[config.mk]
export PLATFORM = ihp-sg13g2
export DESIGN_NAME = keyword_confirm_flat
export DESIGN_NICKNAME = d
export VERILOG_FILES = /design/src/rtl/keyword_confirm_if.sv /design/src/rtl/keyword_confirm.sv /design/src/flat_wrapper.sv
export SDC_FILE = /design/constraint.sdc
export NUM_CORES = 1
export LEC_CHECK = 0
export BUFFER_PORTS_ARGS = -buffer_cell sg13g2_buf_1
export CAP_MARGIN = 40
export CORE_MARGIN = 24
export CORE_UTILIZATION = 60
export CTS_CLUSTER_SIZE = 5
export DETAILED_ROUTE_END_ITERATION = 10
export PLACE_DENSITY = 0.94
export SETUP_SLACK_MARGIN = 0.2
export SLEW_MARGIN = 15
export SYNTH_ARGS = -nofsm -noshare
export SYNTH_HDL_FRONTEND = slang
export SYNTH_SLANG_ARGS = --single-unit
[constraint.sdc]
create_clock -name clk -period 1.59 [get_ports clk]
set_input_delay 0.318 -clock clk [delete_from_list [all_inputs] [get_ports clk]]
set_output_delay 0.318 -clock clk [all_outputs]
set_load 0.02 [all_outputs]
[src/rtl/keyword_confirm_if.sv]
// Keyword confirmation handshake bundle: raw classifier IDs in, confirmed IDs out.
// Carries kw_count only when KW_CONFIRM_STATS_EN is defined.
interface keyword_confirm_if #(
  parameter int ID_W = 4
);
  logic [ID_W-1:0] kw_in;
  logic            kw_in_valid;
  logic [ID_W-1:0] kw_out;
  logic            kw_out_valid;
  logic            kw_out_ready;
  logic            busy;
  logic            overflow;
`ifdef KW_CONFIRM_STATS_EN
  logic [15:0]     kw_count;

  modport master (
    output kw_in, kw_in_valid, kw_out_ready,
    input  kw_out, kw_out_valid, busy, overflow, kw_count
  );
  modport slave (
    input  kw_in, kw_in_valid, kw_out_ready,
    output kw_out, kw_out_valid, busy, overflow, kw_count
  );
`else
  modport master (
    output kw_in, kw_in_valid, kw_out_ready,
    input  kw_out, kw_out_valid, busy, overflow
  );
  modport slave (
    input  kw_in, kw_in_valid, kw_out_ready,
    output kw_out, kw_out_valid, busy, overflow
  );
`endif
endinterface

[src/rtl/keyword_confirm.sv]
// Keyword confirmation: N identical non-zero IDs in a row, one-shot output, holdoff.
// KW_CONFIRM_STATS_EN adds a saturating handshake counter (kw_count).
module keyword_confirm #(
  parameter int CONFIRM_COUNT  = 4,
  parameter int HOLDOFF_CYCLES = 1000,
  parameter int ID_W           = 4
) (
  input logic              clk,
  input logic              rst,
  keyword_confirm_if.slave bus
);

  localparam int CW = $clog2(CONFIRM_COUNT + 1);
  localparam int HW = (HOLDOFF_CYCLES > 0) ?
                      $clog2(HOLDOFF_CYCLES + 1) : 1;

  localparam logic [1:0] S_IDLE = 2'd0;
  localparam logic [1:0] S_CAND = 2'd1;
  localparam logic [1:0] S_HOLD = 2'd2;

  logic [1:0]      state_q, state_d;
  logic [CW-1:0]   cnt_q, cnt_d;
  logic [HW-1:0]   hold_q, hold_d;
  logic [ID_W-1:0] cand_q, cand_d;
  logic [ID_W-1:0] out_q, out_d;
  logic            vld_q, vld_d;
  logic            ovf_q, ovf_d;
  logic            emit;
  logic            hs;

  assign hs = vld_q & bus.kw_out_ready;

  always_comb begin
    state_d = state_q;
    cnt_d   = cnt_q;
    hold_d  = hold_q;
    cand_d  = cand_q;
    emit    = 1'b0;
    case (state_q)
      S_IDLE: begin
        if (bus.kw_in_valid && bus.kw_in != '0) begin
          cand_d  = bus.kw_in;
          cnt_d   = CW'(1);
          state_d = S_CAND;
        end
      end
      S_CAND: begin
        if (bus.kw_in_valid) begin
          unique case (1'b1)
            bus.kw_in == cand_q: begin
              if (cnt_q + CW'(1) == CW'(CONFIRM_COUNT)) begin
                emit   = 1'b1;
                cnt_d  = '0;
                hold_d = HW'(HOLDOFF_CYCLES);
                state_d = (HOLDOFF_CYCLES > 0) ?
                          S_HOLD : S_IDLE;
              end else begin
                cnt_d = cnt_q + CW'(1);
              end
            end
            bus.kw_in == '0: begin
              cnt_d   = '0;
              state_d = S_IDLE;
            end
            default: begin
              cand_d = bus.kw_in;
              cnt_d  = CW'(1);
            end
          endcase
        end
      end
      S_HOLD: begin
        // counter reads HOLDOFF_CYCLES..1 while here, input ignored
        hold_d = hold_q - HW'(1);
        if (hold_q == HW'(1)) state_d = S_IDLE;
      end
      default: state_d = S_IDLE;
    endcase
  end

  always_comb begin
    out_d = out_q;
    vld_d = vld_q;
    ovf_d = ovf_q;
    if (emit) begin
      if (!vld_q || bus.kw_out_ready) begin
        out_d = cand_q;
        vld_d = 1'b1;
      end else begin
        ovf_d = 1'b1;
      end
    end else if (hs) begin
      vld_d = 1'b0;
    end
  end

  always_ff @(posedge clk) begin
    if (rst) begin
      state_q <= S_IDLE;
      cnt_q   <= '0;
      hold_q  <= '0;
      cand_q  <= '0;
      out_q   <= '0;
      vld_q   <= 1'b0;
      ovf_q   <= 1'b0;
    end else begin
      state_q <= state_d;
      cnt_q   <= cnt_d;
      hold_q  <= hold_d;
      cand_q  <= cand_d;
      out_q   <= out_d;
      vld_q   <= vld_d;
      ovf_q   <= ovf_d;
    end
  end

  assign bus.kw_out       = out_q;
  assign bus.kw_out_valid = vld_q;
  assign bus.overflow     = ovf_q;
  assign bus.busy         = (state_q != S_IDLE);

`ifdef KW_CONFIRM_STATS_EN
  logic [15:0] kwc_q, kwc_d;

  always_comb begin
    kwc_d = kwc_q;
    if (hs && kwc_q != 16'hFFFF) kwc_d = kwc_q + 16'd1;
  end

  always_ff @(posedge clk) begin
    if (rst) kwc_q <= '0;
    else     kwc_q <= kwc_d;
  end

  assign bus.kw_count = kwc_q;
`endif

endmodule
[src/flat_wrapper.sv]
// flat-port wrapper written by rule: the top's interface ports become plain ports
module keyword_confirm_flat 
#(
  parameter int CONFIRM_COUNT  = 4,
  parameter int HOLDOFF_CYCLES = 1000,
  parameter int ID_W           = 4
)
  (clk, rst, bus_kw_in, bus_kw_in_valid, bus_kw_out_ready, bus_kw_out, bus_kw_out_valid, bus_busy, bus_overflow);
  keyword_confirm_if #(.ID_W(ID_W)) bus_i ();
  input logic clk;
  input logic rst;
  input wire logic [$bits(bus_i.kw_in)-1:0] bus_kw_in;
  input wire logic [$bits(bus_i.kw_in_valid)-1:0] bus_kw_in_valid;
  input wire logic [$bits(bus_i.kw_out_ready)-1:0] bus_kw_out_ready;
  output wire logic [$bits(bus_i.kw_out)-1:0] bus_kw_out;
  output wire logic [$bits(bus_i.kw_out_valid)-1:0] bus_kw_out_valid;
  output wire logic [$bits(bus_i.busy)-1:0] bus_busy;
  output wire logic [$bits(bus_i.overflow)-1:0] bus_overflow;
  assign bus_i.kw_in = bus_kw_in;
  assign bus_i.kw_in_valid = bus_kw_in_valid;
  assign bus_i.kw_out_ready = bus_kw_out_ready;
  assign bus_kw_out = bus_i.kw_out;
  assign bus_kw_out_valid = bus_i.kw_out_valid;
  assign bus_busy = bus_i.busy;
  assign bus_overflow = bus_i.overflow;
  keyword_confirm #(.CONFIRM_COUNT(CONFIRM_COUNT), .HOLDOFF_CYCLES(HOLDOFF_CYCLES), .ID_W(ID_W)) u_core (.clk(clk), .rst(rst), .bus(bus_i));
endmodule
==> reports/metrics.csv, run 1 <==
stage,metric,value,unit
synth,Post-Synthesis Cells,151,
power,clock share of power,16.5,%
worst_setup_path,CP Cell Sequence,xnor2_1 > nand4_1 > buf_4 > nor4_2 > buf_2 > nand2_1 > a21oi_1,
floorplan,die height,111.6,µm
grt,first-pass GRT wire length,6451,µm
synth,synthesized area,2429,µm²
sta,Final period util,75.29,%
worst_setup_path,Critical path origin,u_core.cand_q[2]$_SDFFE_PP0P_,
hold_path,Worst Hold Launch,u_core.cnt_q[2]$_SDFFE_PP0P_,
cts,Clock Sinks,25,
grt,GRT Overall Usage,4.663,%
final_layout,proportion of layout cells with a drive suffix above 1,5.500,%
detailed_routing,antenna-violating nets left,0,
worst_setup_path,end of the worst register-to-register path,u_core.bus.kw_out[2]$_SDFFE_PP0P_,
sta,slew of the pin with the lowest slew margin,0.2260,ns
detailed_routing,drt first pass iters,4,
floorplan,Site Rows,16,
cts,Bufs on Longest Clock Path,2,
sta,RSZ-0062 raised after global routing,no,
cts,CTS buffer count,5,
power,leakage power total,76.76,nW
worst_setup_path,R2R Path Start,u_core.cand_q[2]$_SDFFE_PP0P_,
cts,CTS root buffer,buf_2,
worst_setup_path,CP endpoint,u_core.bus.kw_out[2]$_SDFFE_PP0P_,
worst_setup_path,path depth of the worst reg2reg path,7,
sta,final worst-path setup slack,0.3929,ns
synth,largest family of logic cells by synthesized area,simple AND/OR/NAND/NOR gates,
floorplan,DIE AREA,12460,µm²
grt,antenna violations before repair,0,
floorplan,Die X,111.6,µm
place,HPWL Detailed,3088,µm
worst_setup_path,Worst path max stage delay,0.23,ns
grt,pin count of the biggest net entering global routing,9,
synth,Synth warnings,1,
status,status,completed,
synth,"Seq/Total Area, Yosys",50.41,%
power,switching share of power,17.80,%
sta,Final setup viols,0,
floorplan,Tap Count,0,
floorplan,area of the core,3832,µm²
power,Seq pwr share,73.7,%
synth,complex-gate fraction of the synthesized area,12.10,%
run,max_cap viols,0,
cts,htree depth,2,
sta,Pins Over Slew Limit,0,
sta,Fin Clk Skew,0.01170,ns
sta,clock period minus worst slack,1.197,ns
sta,Fin. Hold Viols,0,
sta,Slew HR,90.99,%
detailed_routing,Via density,5.775,
worst_setup_path,Setup crit end kind,register,
synth,post-synthesis xor/xnor area fraction,3.585,%
power,NetSw,0.0002151,W
sta,max-fanout violation count,0,
final_layout,Antenna Cells,0,
cts,CTS tree,built,
final_layout,Layout area overhead,15.01,%
final_layout,Fillers,178,
synth,mean area per synthesized cell,16.09,µm²
detailed_routing,initial DRC count,100,
floorplan,# IOs,15,
sta,WHS,0.2864,ns
power,Gate power share,9.8,%
worst_setup_path,"Arr. time, crit path",1.28,ns
final_layout,final net count,207,
power,total chip power,0.001209,W
sta,top achievable clock speed,835.4,MHz
synth,synth unique cells,28,
place,pre-CTS setup slack,0.08334,ns
synth,simple-gate share of the synthesized area,29.05,%
sta,final setup TNS,0,ns
power,PwrDens,432.5,nW/µm²
worst_setup_path,Crit-path slowest cell,dfrbpq_1,
floorplan,Initial Utilization,63.40,%
detailed_routing,DRC,0,
hold_path,Hold Path Class,register to register,
synth,multiplexer share of the synthesized area,0.7468,%
place,PortBufs,14,
power,cell internal pwr,0.0009933,W
worst_setup_path,Setup Crit Path Kind,register to register,
worst_setup_path,"setup slack, reg-to-reg",0.39,ns
power,peak supply drop,0.004710,V
cts,clk slew on worst S/H paths,0.08,ns
worst_setup_path,CP Launch Type,register,
worst_setup_path,Required @ worst endpoint,1.67,ns
worst_setup_path,worst-path fanout max,8,
place,GPL Wtd Cong,0.4910,
synth,Yosys reg bits,25,
detailed_routing,DR vias,1155,
grt,vias in the first global route,1115,
grt,total grt overflow,0,
detailed_routing,DR WL/cell,19.48,µm
cts,Hold Buf Count CTS,0,
cts,worst skew pair latency,0.21,ns
detailed_routing,Routed WL,3896,µm
[cell usage after synthesis]
library cell	count	area share, %
a21oi_1	23	8.6
a221oi_1	2	1.2
a22oi_1	1	0.45
and2_1	2	0.75
and4_1	1	0.60
buf_1	3	0.90
buf_2	2	0.75
buf_4	1	0.60
dfrbpq_1	25	50
inv_1	7	1.6
mux2_1	1	0.75
nand2_1	14	4.2
nand2b_1	10	3.7
nand3_1	6	2.2
nand3b_1	3	1.6
nand4_1	2	0.90
nor2_1	10	3.0
nor2b_1	6	2.2
nor3_1	7	2.6
nor4_1	2	0.90
nor4_2	2	1.8
o21ai_1	5	1.9
or2_1	2	0.75
or2_2	1	0.45
or3_1	3	1.6
or4_1	3	1.8
tiehi	1	0.30
xnor2_1	6	3.6
[state kept, by name, indices dropped and copies added (netlist names)]
register	flops
u_core.hold_q	10
u_core.bus.kw_out	4
u_core.cand_q	4
u_core.cnt_q	3
u_core.state_q	2
u_core.bus.kw_out_valid	1
u_core.bus.overflow	1
[cell families after synthesis]
kind of cell	after synthesis
AOI/OAI and AO/OA	31
xor gates and xnor gates	6
buffers and inverters	13
DFF	25
muxes	1
other	1
and+or+nand+nor	74
[metrics by stage]
stage	std cells	instance area, µm²	utilization, %
2_1_floorplan	175	2604	-
3_3_place_gp	189	2694	70.31
3_5_place_dp	189	2694	70.31
4_1_cts	197	2756	71.92
5_1_grt	200	2794	72.92
6_report	200	2794	72.92
[critical path, delay by kind of cell (launching register included)]
family                    cells  cell delay, ns
and+or+nand+nor               3            0.35
buffers and inverters         2            0.27
DFF                           1            0.23
xor gates and xnor gates      1            0.14
AOI/OAI and AO/OA             1            0.07
[power by group through the flow]
stage	Clock, W	Combinational [W]	Sequential, W
3_5_place_dp	0	0.000114	0.000908
2_1_floorplan	0	0.0000915	0.000902
6_report	0.000200	0.000119	0.000890
5_1_grt	0.000231	0.000133	0.000890
3_3_place_gp	0	0.000108	0.000907
4_1_cts	0.000207	0.000114	0.000889
[worst min-delay path by stage]
stage,to,slack (ns),cells past startpoint
detailed placement,u_core.cnt_q[2]$_SDFFE_PP0P_,0.27,2
floorplan,u_core.cnt_q[2]$_SDFFE_PP0P_,0.25,2
global route,u_core.cand_q[0]$_SDFFE_PP0P_,0.30,3
finish,u_core.cnt_q[2]$_SDFFE_PP0P_,0.29,2
global placement,u_core.cnt_q[2]$_SDFFE_PP0P_,0.27,2
CTS,u_core.cnt_q[2]$_SDFFE_PP0P_,0.29,2
[layer usage]
layer	up-vias	wire length [µm]	global-route usage (%)	share of wire [%]
Metal1	620	-	-	-
Metal2	507	2094	12.08	54
Metal3	28	1665	7.103	43
Metal4	0	136	0.07672	3.5
Metal5	-	0	0	0
[area by class of cell]
class	instances	area, µm²	share of cell area, %
tie	25	181.4	6.493
multi-input combinational	112	1112	39.81
timing repair buffer	23	176.0	6.299
clock buffer	5	45.36	1.623
clock inverter	3	16.33	0.5844
inverter	7	38.10	1.364
sequential	25	1225	43.83
[what timing repair did]
action                                  in CTS  in global routing
endpoints found under the setup margin       0                  9
resized for setup                            0                  1
endpoints found under the hold margin        0                  0
setup buffers                                0                  3
[cell usage in the layout (no fill, tap or decap), drive strengths merged, types with 5 or more instances in the layout]
cell,instances
o21ai,5
tiehi,25
inv,10
nand2,14
nor2,10
a21oi,23
nor2b,6
buf,28
xnor2,6
nor3,7
dfrbpq,25
nand2b,10
nand3,6
No activity file was read; power rests on OpenSTA's default activity.
==> inputs of run 2 (changes only) <==
- CORE_UTILIZATION: 60 -> 58
- PLACE_DENSITY: 0.94 -> 0.92
- clock period: 1.59 -> 1.2 ns (I/O delays scaled with it)
==> reports/metrics.csv, run 2 (synthesis results as in run 1) <==
stage,metric,value,unit
status,status,"complete, but fails checks",
status,failing checks,setup timing,
sta,slew of the pin with the lowest slew margin,0.2914,ns
floorplan,Tap Count,0,
sta,Final setup viols,1,
final_layout,Layout area overhead,27.33,%
final_layout,Antenna Cells,0,
final_layout,final core occ,79.52,%
sta,max-fanout violation count,0,
place,GPL Wtd Cong,0.4844,
place,PortBufs,14,
cts,clk slew on worst S/H paths,0.08,ns
detailed_routing,Routed WL,4821,µm
floorplan,# IOs,15,
floorplan,die height,112.7,µm
worst_setup_path,path depth of the worst reg2reg path,8,
detailed_routing,Via density,5.922,
grt,first-pass GRT wire length,7380,µm
final_layout,max reg flops,10,
detailed_routing,antenna-violating nets left,0,
worst_setup_path,"Arr. time, crit path",1.30,ns
power,leakage power total,72.04,nW
detailed_routing,DRC,0,
sta,final worst-path setup slack,-0.002381,ns
floorplan,DIE AREA,12710,µm²
place,dpl cells,194,
cts,worst skew pair latency,0.22,ns
grt,total grt overflow,0,
final_layout,"commonest non-fill, non-tap cell in the layout",buf_1,
place,HPWL Detailed,3250,µm
final_layout,Fillers,140,
final_layout,Final Instance Count excl. Fillers,219,
floorplan,Die X,112.7,µm
final_layout,"commonest cells after routing, fill and taps aside","buf_1 (32), tiehi (25), dfrbpq_1 (19)",
detailed_routing,drt first pass iters,4,
worst_setup_path,CP Launch Type,register,
hold_path,Worst Hold Launch,bus_kw_in[1],
cts,htree depth,2,
cts,CTS buffer count,5,
floorplan,area of the core,3890,µm²
power,peak supply drop,0.007251,V
cts,Bufs on Longest Clock Path,2,
final_layout,proportion of layout cells with a drive suffix above 1,16.89,%
detailed_routing,initial DRC count,141,
cts,Clock Sinks,25,
detailed_routing,DR vias,1297,
worst_setup_path,R2R Path Start,u_core.cand_q[2]$_SDFFE_PP0P_,
sta,clock period minus worst slack,1.202,ns
sta,Fin Clk Skew,0.009940,ns
grt,antenna violations before repair,0,
sta,RSZ-0062 raised after global routing,yes,
hold_path,end point of the worst hold path,u_core.cand_q[1]$_SDFFE_PP0P_,
place,pre-CTS setup slack,-0.05046,ns
grt,vias in the first global route,1237,
worst_setup_path,Required @ worst endpoint,1.29,ns
floorplan,Initial Utilization,62.45,%
final_layout,total area of sequential cells,1236,µm²
grt,pin count of the biggest net entering global routing,9,
worst_setup_path,Setup crit end kind,register,
cts,CTS root buffer,buf_2,
grt,GRT Overall Usage,5.234,%
worst_setup_path,"setup slack, reg-to-reg",-0.002,ns
cts,Hold Buf Count CTS,0,
final_layout,area of the multi-input gates,1176,µm²
sta,Final period util,100.2,%
final_layout,final net count,226,
sta,Pins Over Slew Limit,0,
worst_setup_path,worst-path fanout max,5,
sta,Slew HR,88.38,%
sta,top achievable clock speed,831.7,MHz
sta,Fin. Hold Viols,0,
worst_setup_path,end of the worst register-to-register path,u_core.cnt_q[1]$_SDFFE_PP0P_,
hold_path,Hold Path Class,input pin to register,
final_layout,Reg with most FFs,u_core.hold_q,
run,max_cap viols,0,
power,PwrDens,542.7,nW/µm²
detailed_routing,DR WL/cell,22.01,µm
floorplan,Site Rows,16,
hold_path,WHS Path Cells,3,
cts,CTS tree,built,
worst_setup_path,Setup Crit Path Kind,register to register,
==> run 2: cell count changes in the layout (fill, tap and decap cells not counted), sizes merged <==
cell / before / now
buf: 28 / 47
==> run 2: per-stage QoR <==
stage	hold slack [ns]	cell area (µm²)	total power, W	setup TNS (ns)
finish	0.2266	3094	0.001679	-0.002381
global route	0.2266	3094	0.001733	-0.1693
CTS	0.2276	2934	0.001632	0
detailed placement	0.2676	2756	0.001361	-0.07043
global placement	0.2646	2756	0.001353	0
floorplan	0.2519	2620	0.001317	0
==> run 2: repair_timing <==
item                       4_1_cts  5_1_grt
setup buffers                   12        5
pin swaps                       16        7
setup endpoints to repair       23       26
gates cloned                     0        0
resized for setup               10       20
==> run 2: area by class of cell <==
cell class                      instances  area share [%]
Clock buffer                            5           1.466
Tie cell                               25           5.865
Multi-Input combinational cell        112           38.01
Clock inverter                          3          0.5279
Timing Repair Buffer                   42           12.96
Inverter                                7           1.232
Sequential cell                        25           39.94
==> run 2: how the worst max path moves through the flow <==
stage / from / to / slack (ns) / cells after the start
4_1_cts: u_core.cand_q[3]$_SDFFE_PP0P_ / u_core.bus.kw_out[2]$_SDFFE_PP0P_ / 0.10 / 7
5_1_grt: u_core.cand_q[2]$_SDFFE_PP0P_ / u_core.cnt_q[1]$_SDFFE_PP0P_ / -0.09 / 8
6_report: u_core.cand_q[2]$_SDFFE_PP0P_ / u_core.cnt_q[1]$_SDFFE_PP0P_ / -0.002 / 8
2_1_floorplan: bus_kw_in[2] / u_core.bus.kw_out[0]$_SDFFE_PP0P_ / 0.13 / 6
3_3_place_gp: bus_kw_in[1] / u_core.hold_q[9]$_SDFFE_PP0P_ / 0.03 / 6
3_5_place_dp: bus_kw_in[0] / u_core.bus.kw_out[1]$_SDFFE_PP0P_ / -0.05 / 8
==> run 2: critical path, stage by stage (launching register included) <==
cell	delay, ns
dfrbpq_2	0.22
xnor2_1	0.12
nand4_1	0.16
buf_4	0.12
buf_1	0.09
buf_8	0.09
nor3_2	0.08
o21ai_1	0.10
a21oi_1	0.11
==> run 2: per-layer routing <==
| metal | GRT usage [%] | share of wire, % | up-vias | wire length [µm] |
|---|---|---|---|---|
| Metal2 | 14.31 | 55 | 590 | 2664 |
| Metal4 | 0 | 5.5 | 4 | 266 |
| Metal1 | - | - | 651 | - |
| Metal5 | 0 | 0.10 | - | 5 |
| Metal3 | 7.478 | 39 | 52 | 1884 |
==> run 2: power by group <==
group	internal [W]	switching, W
Combinational	0.000106	0.000111
Sequential	0.00116	0.0000225
Clock	0.0000916	0.000188
==> inputs of run 3 (changes only) <==
- CORE_ASPECT_RATIO: not set -> 0.75
- CORE_UTILIZATION: 58 -> 38
- PLACE_DENSITY: 0.92 -> 0.67
==> reports/metrics.csv, run 3 (synthesis results as in run 1) <==
stage,metric,value,unit
sta,Final setup viols,0,
power,clock share of power,19.5,%
place,HPWL Detailed,3365,µm
worst_setup_path,Worst path top cell family by delay,buffers and inverters,
sta,max-fanout violation count,0,
worst_setup_path,"Arr. time, crit path",1.19,ns
final_layout,max reg flops,10,
final_layout,area of the multi-input gates,1181,µm²
sta,RSZ-0062 raised after global routing,yes,
power,cell internal pwr,0.001419,W
sta,Fin Clk Skew,0.003527,ns
power,NetSw,0.0002989,W
cts,clk slew on worst S/H paths,0.05,ns
detailed_routing,Via density,5.582,
place,PortBufs,14,
worst_setup_path,end of the worst register-to-register path,u_core.cnt_q[1]$_SDFFE_PP0P_,
final_layout,Layout area overhead,26.89,%
detailed_routing,DR vias,1228,
detailed_routing,drt first pass iters,4,
detailed_routing,DRC,0,
final_layout,final core occ,52.05,%
final_layout,Fillers,345,
cts,Bufs on Longest Clock Path,2,
worst_setup_path,Required @ worst endpoint,1.26,ns
worst_setup_path,R2R Path Start,u_core.cand_q[3]$_SDFFE_PP0P_,
floorplan,Tap Count,0,
worst_setup_path,Setup Crit Path Kind,register to register,
power,peak supply drop,0.005129,V
status,status,completed,
sta,Pins Over Slew Limit,0,
cts,CTS tree,built,
power,PwrDens,557.5,nW/µm²
floorplan,Die X,140.3,µm
power,switching share of power,17.39,%
run,max_cap viols,0,
detailed_routing,DR WL/cell,19.85,µm
detailed_routing,Routed WL,4367,µm
grt,vias in the first global route,1273,
sta,WHS,0.2625,ns
grt,total grt overflow,0,
worst_setup_path,Worst path max stage delay,0.20,ns
floorplan,# IOs,15,
final_layout,Antenna Cells,0,
sta,top achievable clock speed,889.3,MHz
final_layout,Reg with most FFs,u_core.hold_q,
sta,Fin. Hold Viols,0,
cts,Hold Buf Count CTS,0,
worst_setup_path,CP Cell Sequence,xnor2_1 > nand4_1 > buf_4 > buf_1 > buf_1 > nor3_1 > o21ai_1 > a21oi_1,
final_layout,Final Instance Count excl. Fillers,220,
floorplan,DIE AREA,16450,µm²
detailed_routing,antenna-violating nets left,0,
grt,GRT Overall Usage,3.858,%
sta,slew of the pin with the lowest slew margin,0.2229,ns
grt,first-pass GRT wire length,7236,µm
grt,antenna violations before repair,0,
floorplan,area of the core,5922,µm²
final_layout,proportion of layout cells with a drive suffix above 1,16.36,%
cts,worst skew pair latency,0.19,ns
worst_setup_path,crit path buf inv count,3,
sta,final worst-path setup slack,0.07557,ns
place,dpl cells,197,
final_layout,"commonest cells after routing, fill and taps aside","buf_1 (37), tiehi (25), dfrbpq_1 (19)",
sta,Final period util,93.70,%
final_layout,final net count,227,
hold_path,Hold Path Class,input pin to register,
final_layout,"commonest non-fill, non-tap cell in the layout",buf_1,
sta,Slew HR,91.11,%
floorplan,die height,117.2,µm
detailed_routing,initial DRC count,101,
power,total chip power,0.001719,W
floorplan,Initial Utilization,41.02,%
worst_setup_path,Crit-path slowest cell,dfrbpq_2,
worst_setup_path,cell mode on critical path,buf_1,
worst_setup_path,Setup crit end kind,register,
worst_setup_path,CP Launch Type,register,
cts,htree depth,2,
power,Gate power share,11.2,%
place,GPL Wtd Cong,0.4795,
floorplan,Site Rows,17,
final_layout,total area of sequential cells,1236,µm²
sta,clock period minus worst slack,1.124,ns
hold_path,WHS Path Cells,3,
worst_setup_path,Critical path origin,u_core.cand_q[3]$_SDFFE_PP0P_,
hold_path,end point of the worst hold path,u_core.cand_q[3]$_SDFFE_PP0P_,
power,Seq pwr share,69.3,%
hold_path,Worst Hold Launch,bus_kw_in[3],
worst_setup_path,path depth of the worst reg2reg path,8,
cts,Clock Sinks,25,
worst_setup_path,"setup slack, reg-to-reg",0.08,ns
worst_setup_path,worst-path fanout max,4,
place,pre-CTS setup slack,-0.03513,ns
cts,CTS buffer count,5,
cts,CTS root buffer,buf_4,
grt,pin count of the biggest net entering global routing,9,
power,leakage power total,189.4,nW
## run 3: changes by cell type in the layout (fill, tap and decap cells not counted), sizes merged
cell and delta:
buf +1
## run 3: worst max-delay path by stage
stage | cells after the start | end
after floorplan | 6 | u_core.bus.kw_out[0]$_SDFFE_PP0P_
after global placement | 7 | u_core.cnt_q[0]$_SDFFE_PP0P_
after detailed placement | 7 | u_core.cnt_q[0]$_SDFFE_PP0P_
after CTS | 7 | u_core.bus.kw_out[2]$_SDFFE_PP0P_
after global routing | 6 | u_core.state_q[1]$_SDFFE_PP0P_
final | 8 | u_core.cnt_q[1]$_SDFFE_PP0P_
## run 3: repair_timing
| action | in CTS | in global routing |
|---|---|---|
| pin swaps | 9 | 15 |
| gates resized for setup | 10 | 14 |
| setup buffers | 9 | 6 |
| setup endpoints to repair | 23 | 25 |
## run 3: layout make-up
| type | count | share of cell area (%) |
|---|---|---|
| clock buffer | 5 | 2.354 |
| clock inverter | 3 | 0.5297 |
| inverter | 7 | 1.236 |
| multi-input combinational | 112 | 38.32 |
| sequential | 25 | 40.08 |
| tie | 25 | 5.886 |
| timing repair buffer | 43 | 11.60 |
## run 3: worst register-to-register path, stage delays in order (launching register included)
cell	delay, ns
dfrbpq_2	0.20
xnor2_1	0.12
nand4_1	0.14
buf_4	0.11
buf_1	0.08
buf_1	0.09
nor3_1	0.10
o21ai_1	0.08
a21oi_1	0.08
## run 3: layer usage
layer | GRT usage (%) | wire [µm]
Metal4 | 0 | 81
Metal3 | 6.149 | 1957
Metal2 | 9.659 | 2328
Metal5 | 0 | 0
## run 3: power groups by stage
stage	registers, W	logic (W)	clock network [W]
2_1_floorplan	0.00120	0.000122	0
3_3_place_gp	0.00120	0.000157	0
3_5_place_dp	0.00120	0.000161	0
4_1_cts	0.00119	0.000175	0.000347
5_1_grt	0.00119	0.000213	0.000380
6_report	0.00119	0.000192	0.000334
## run 3: through the flow
step	setup TNS [ns]	area, µm²
6_report	0	3083
5_1_grt	-0.008323	3083
3_5_place_dp	-0.09515	2792
4_1_cts	0	2976
2_1_floorplan	0	2620
3_3_place_gp	-0.02662	2792
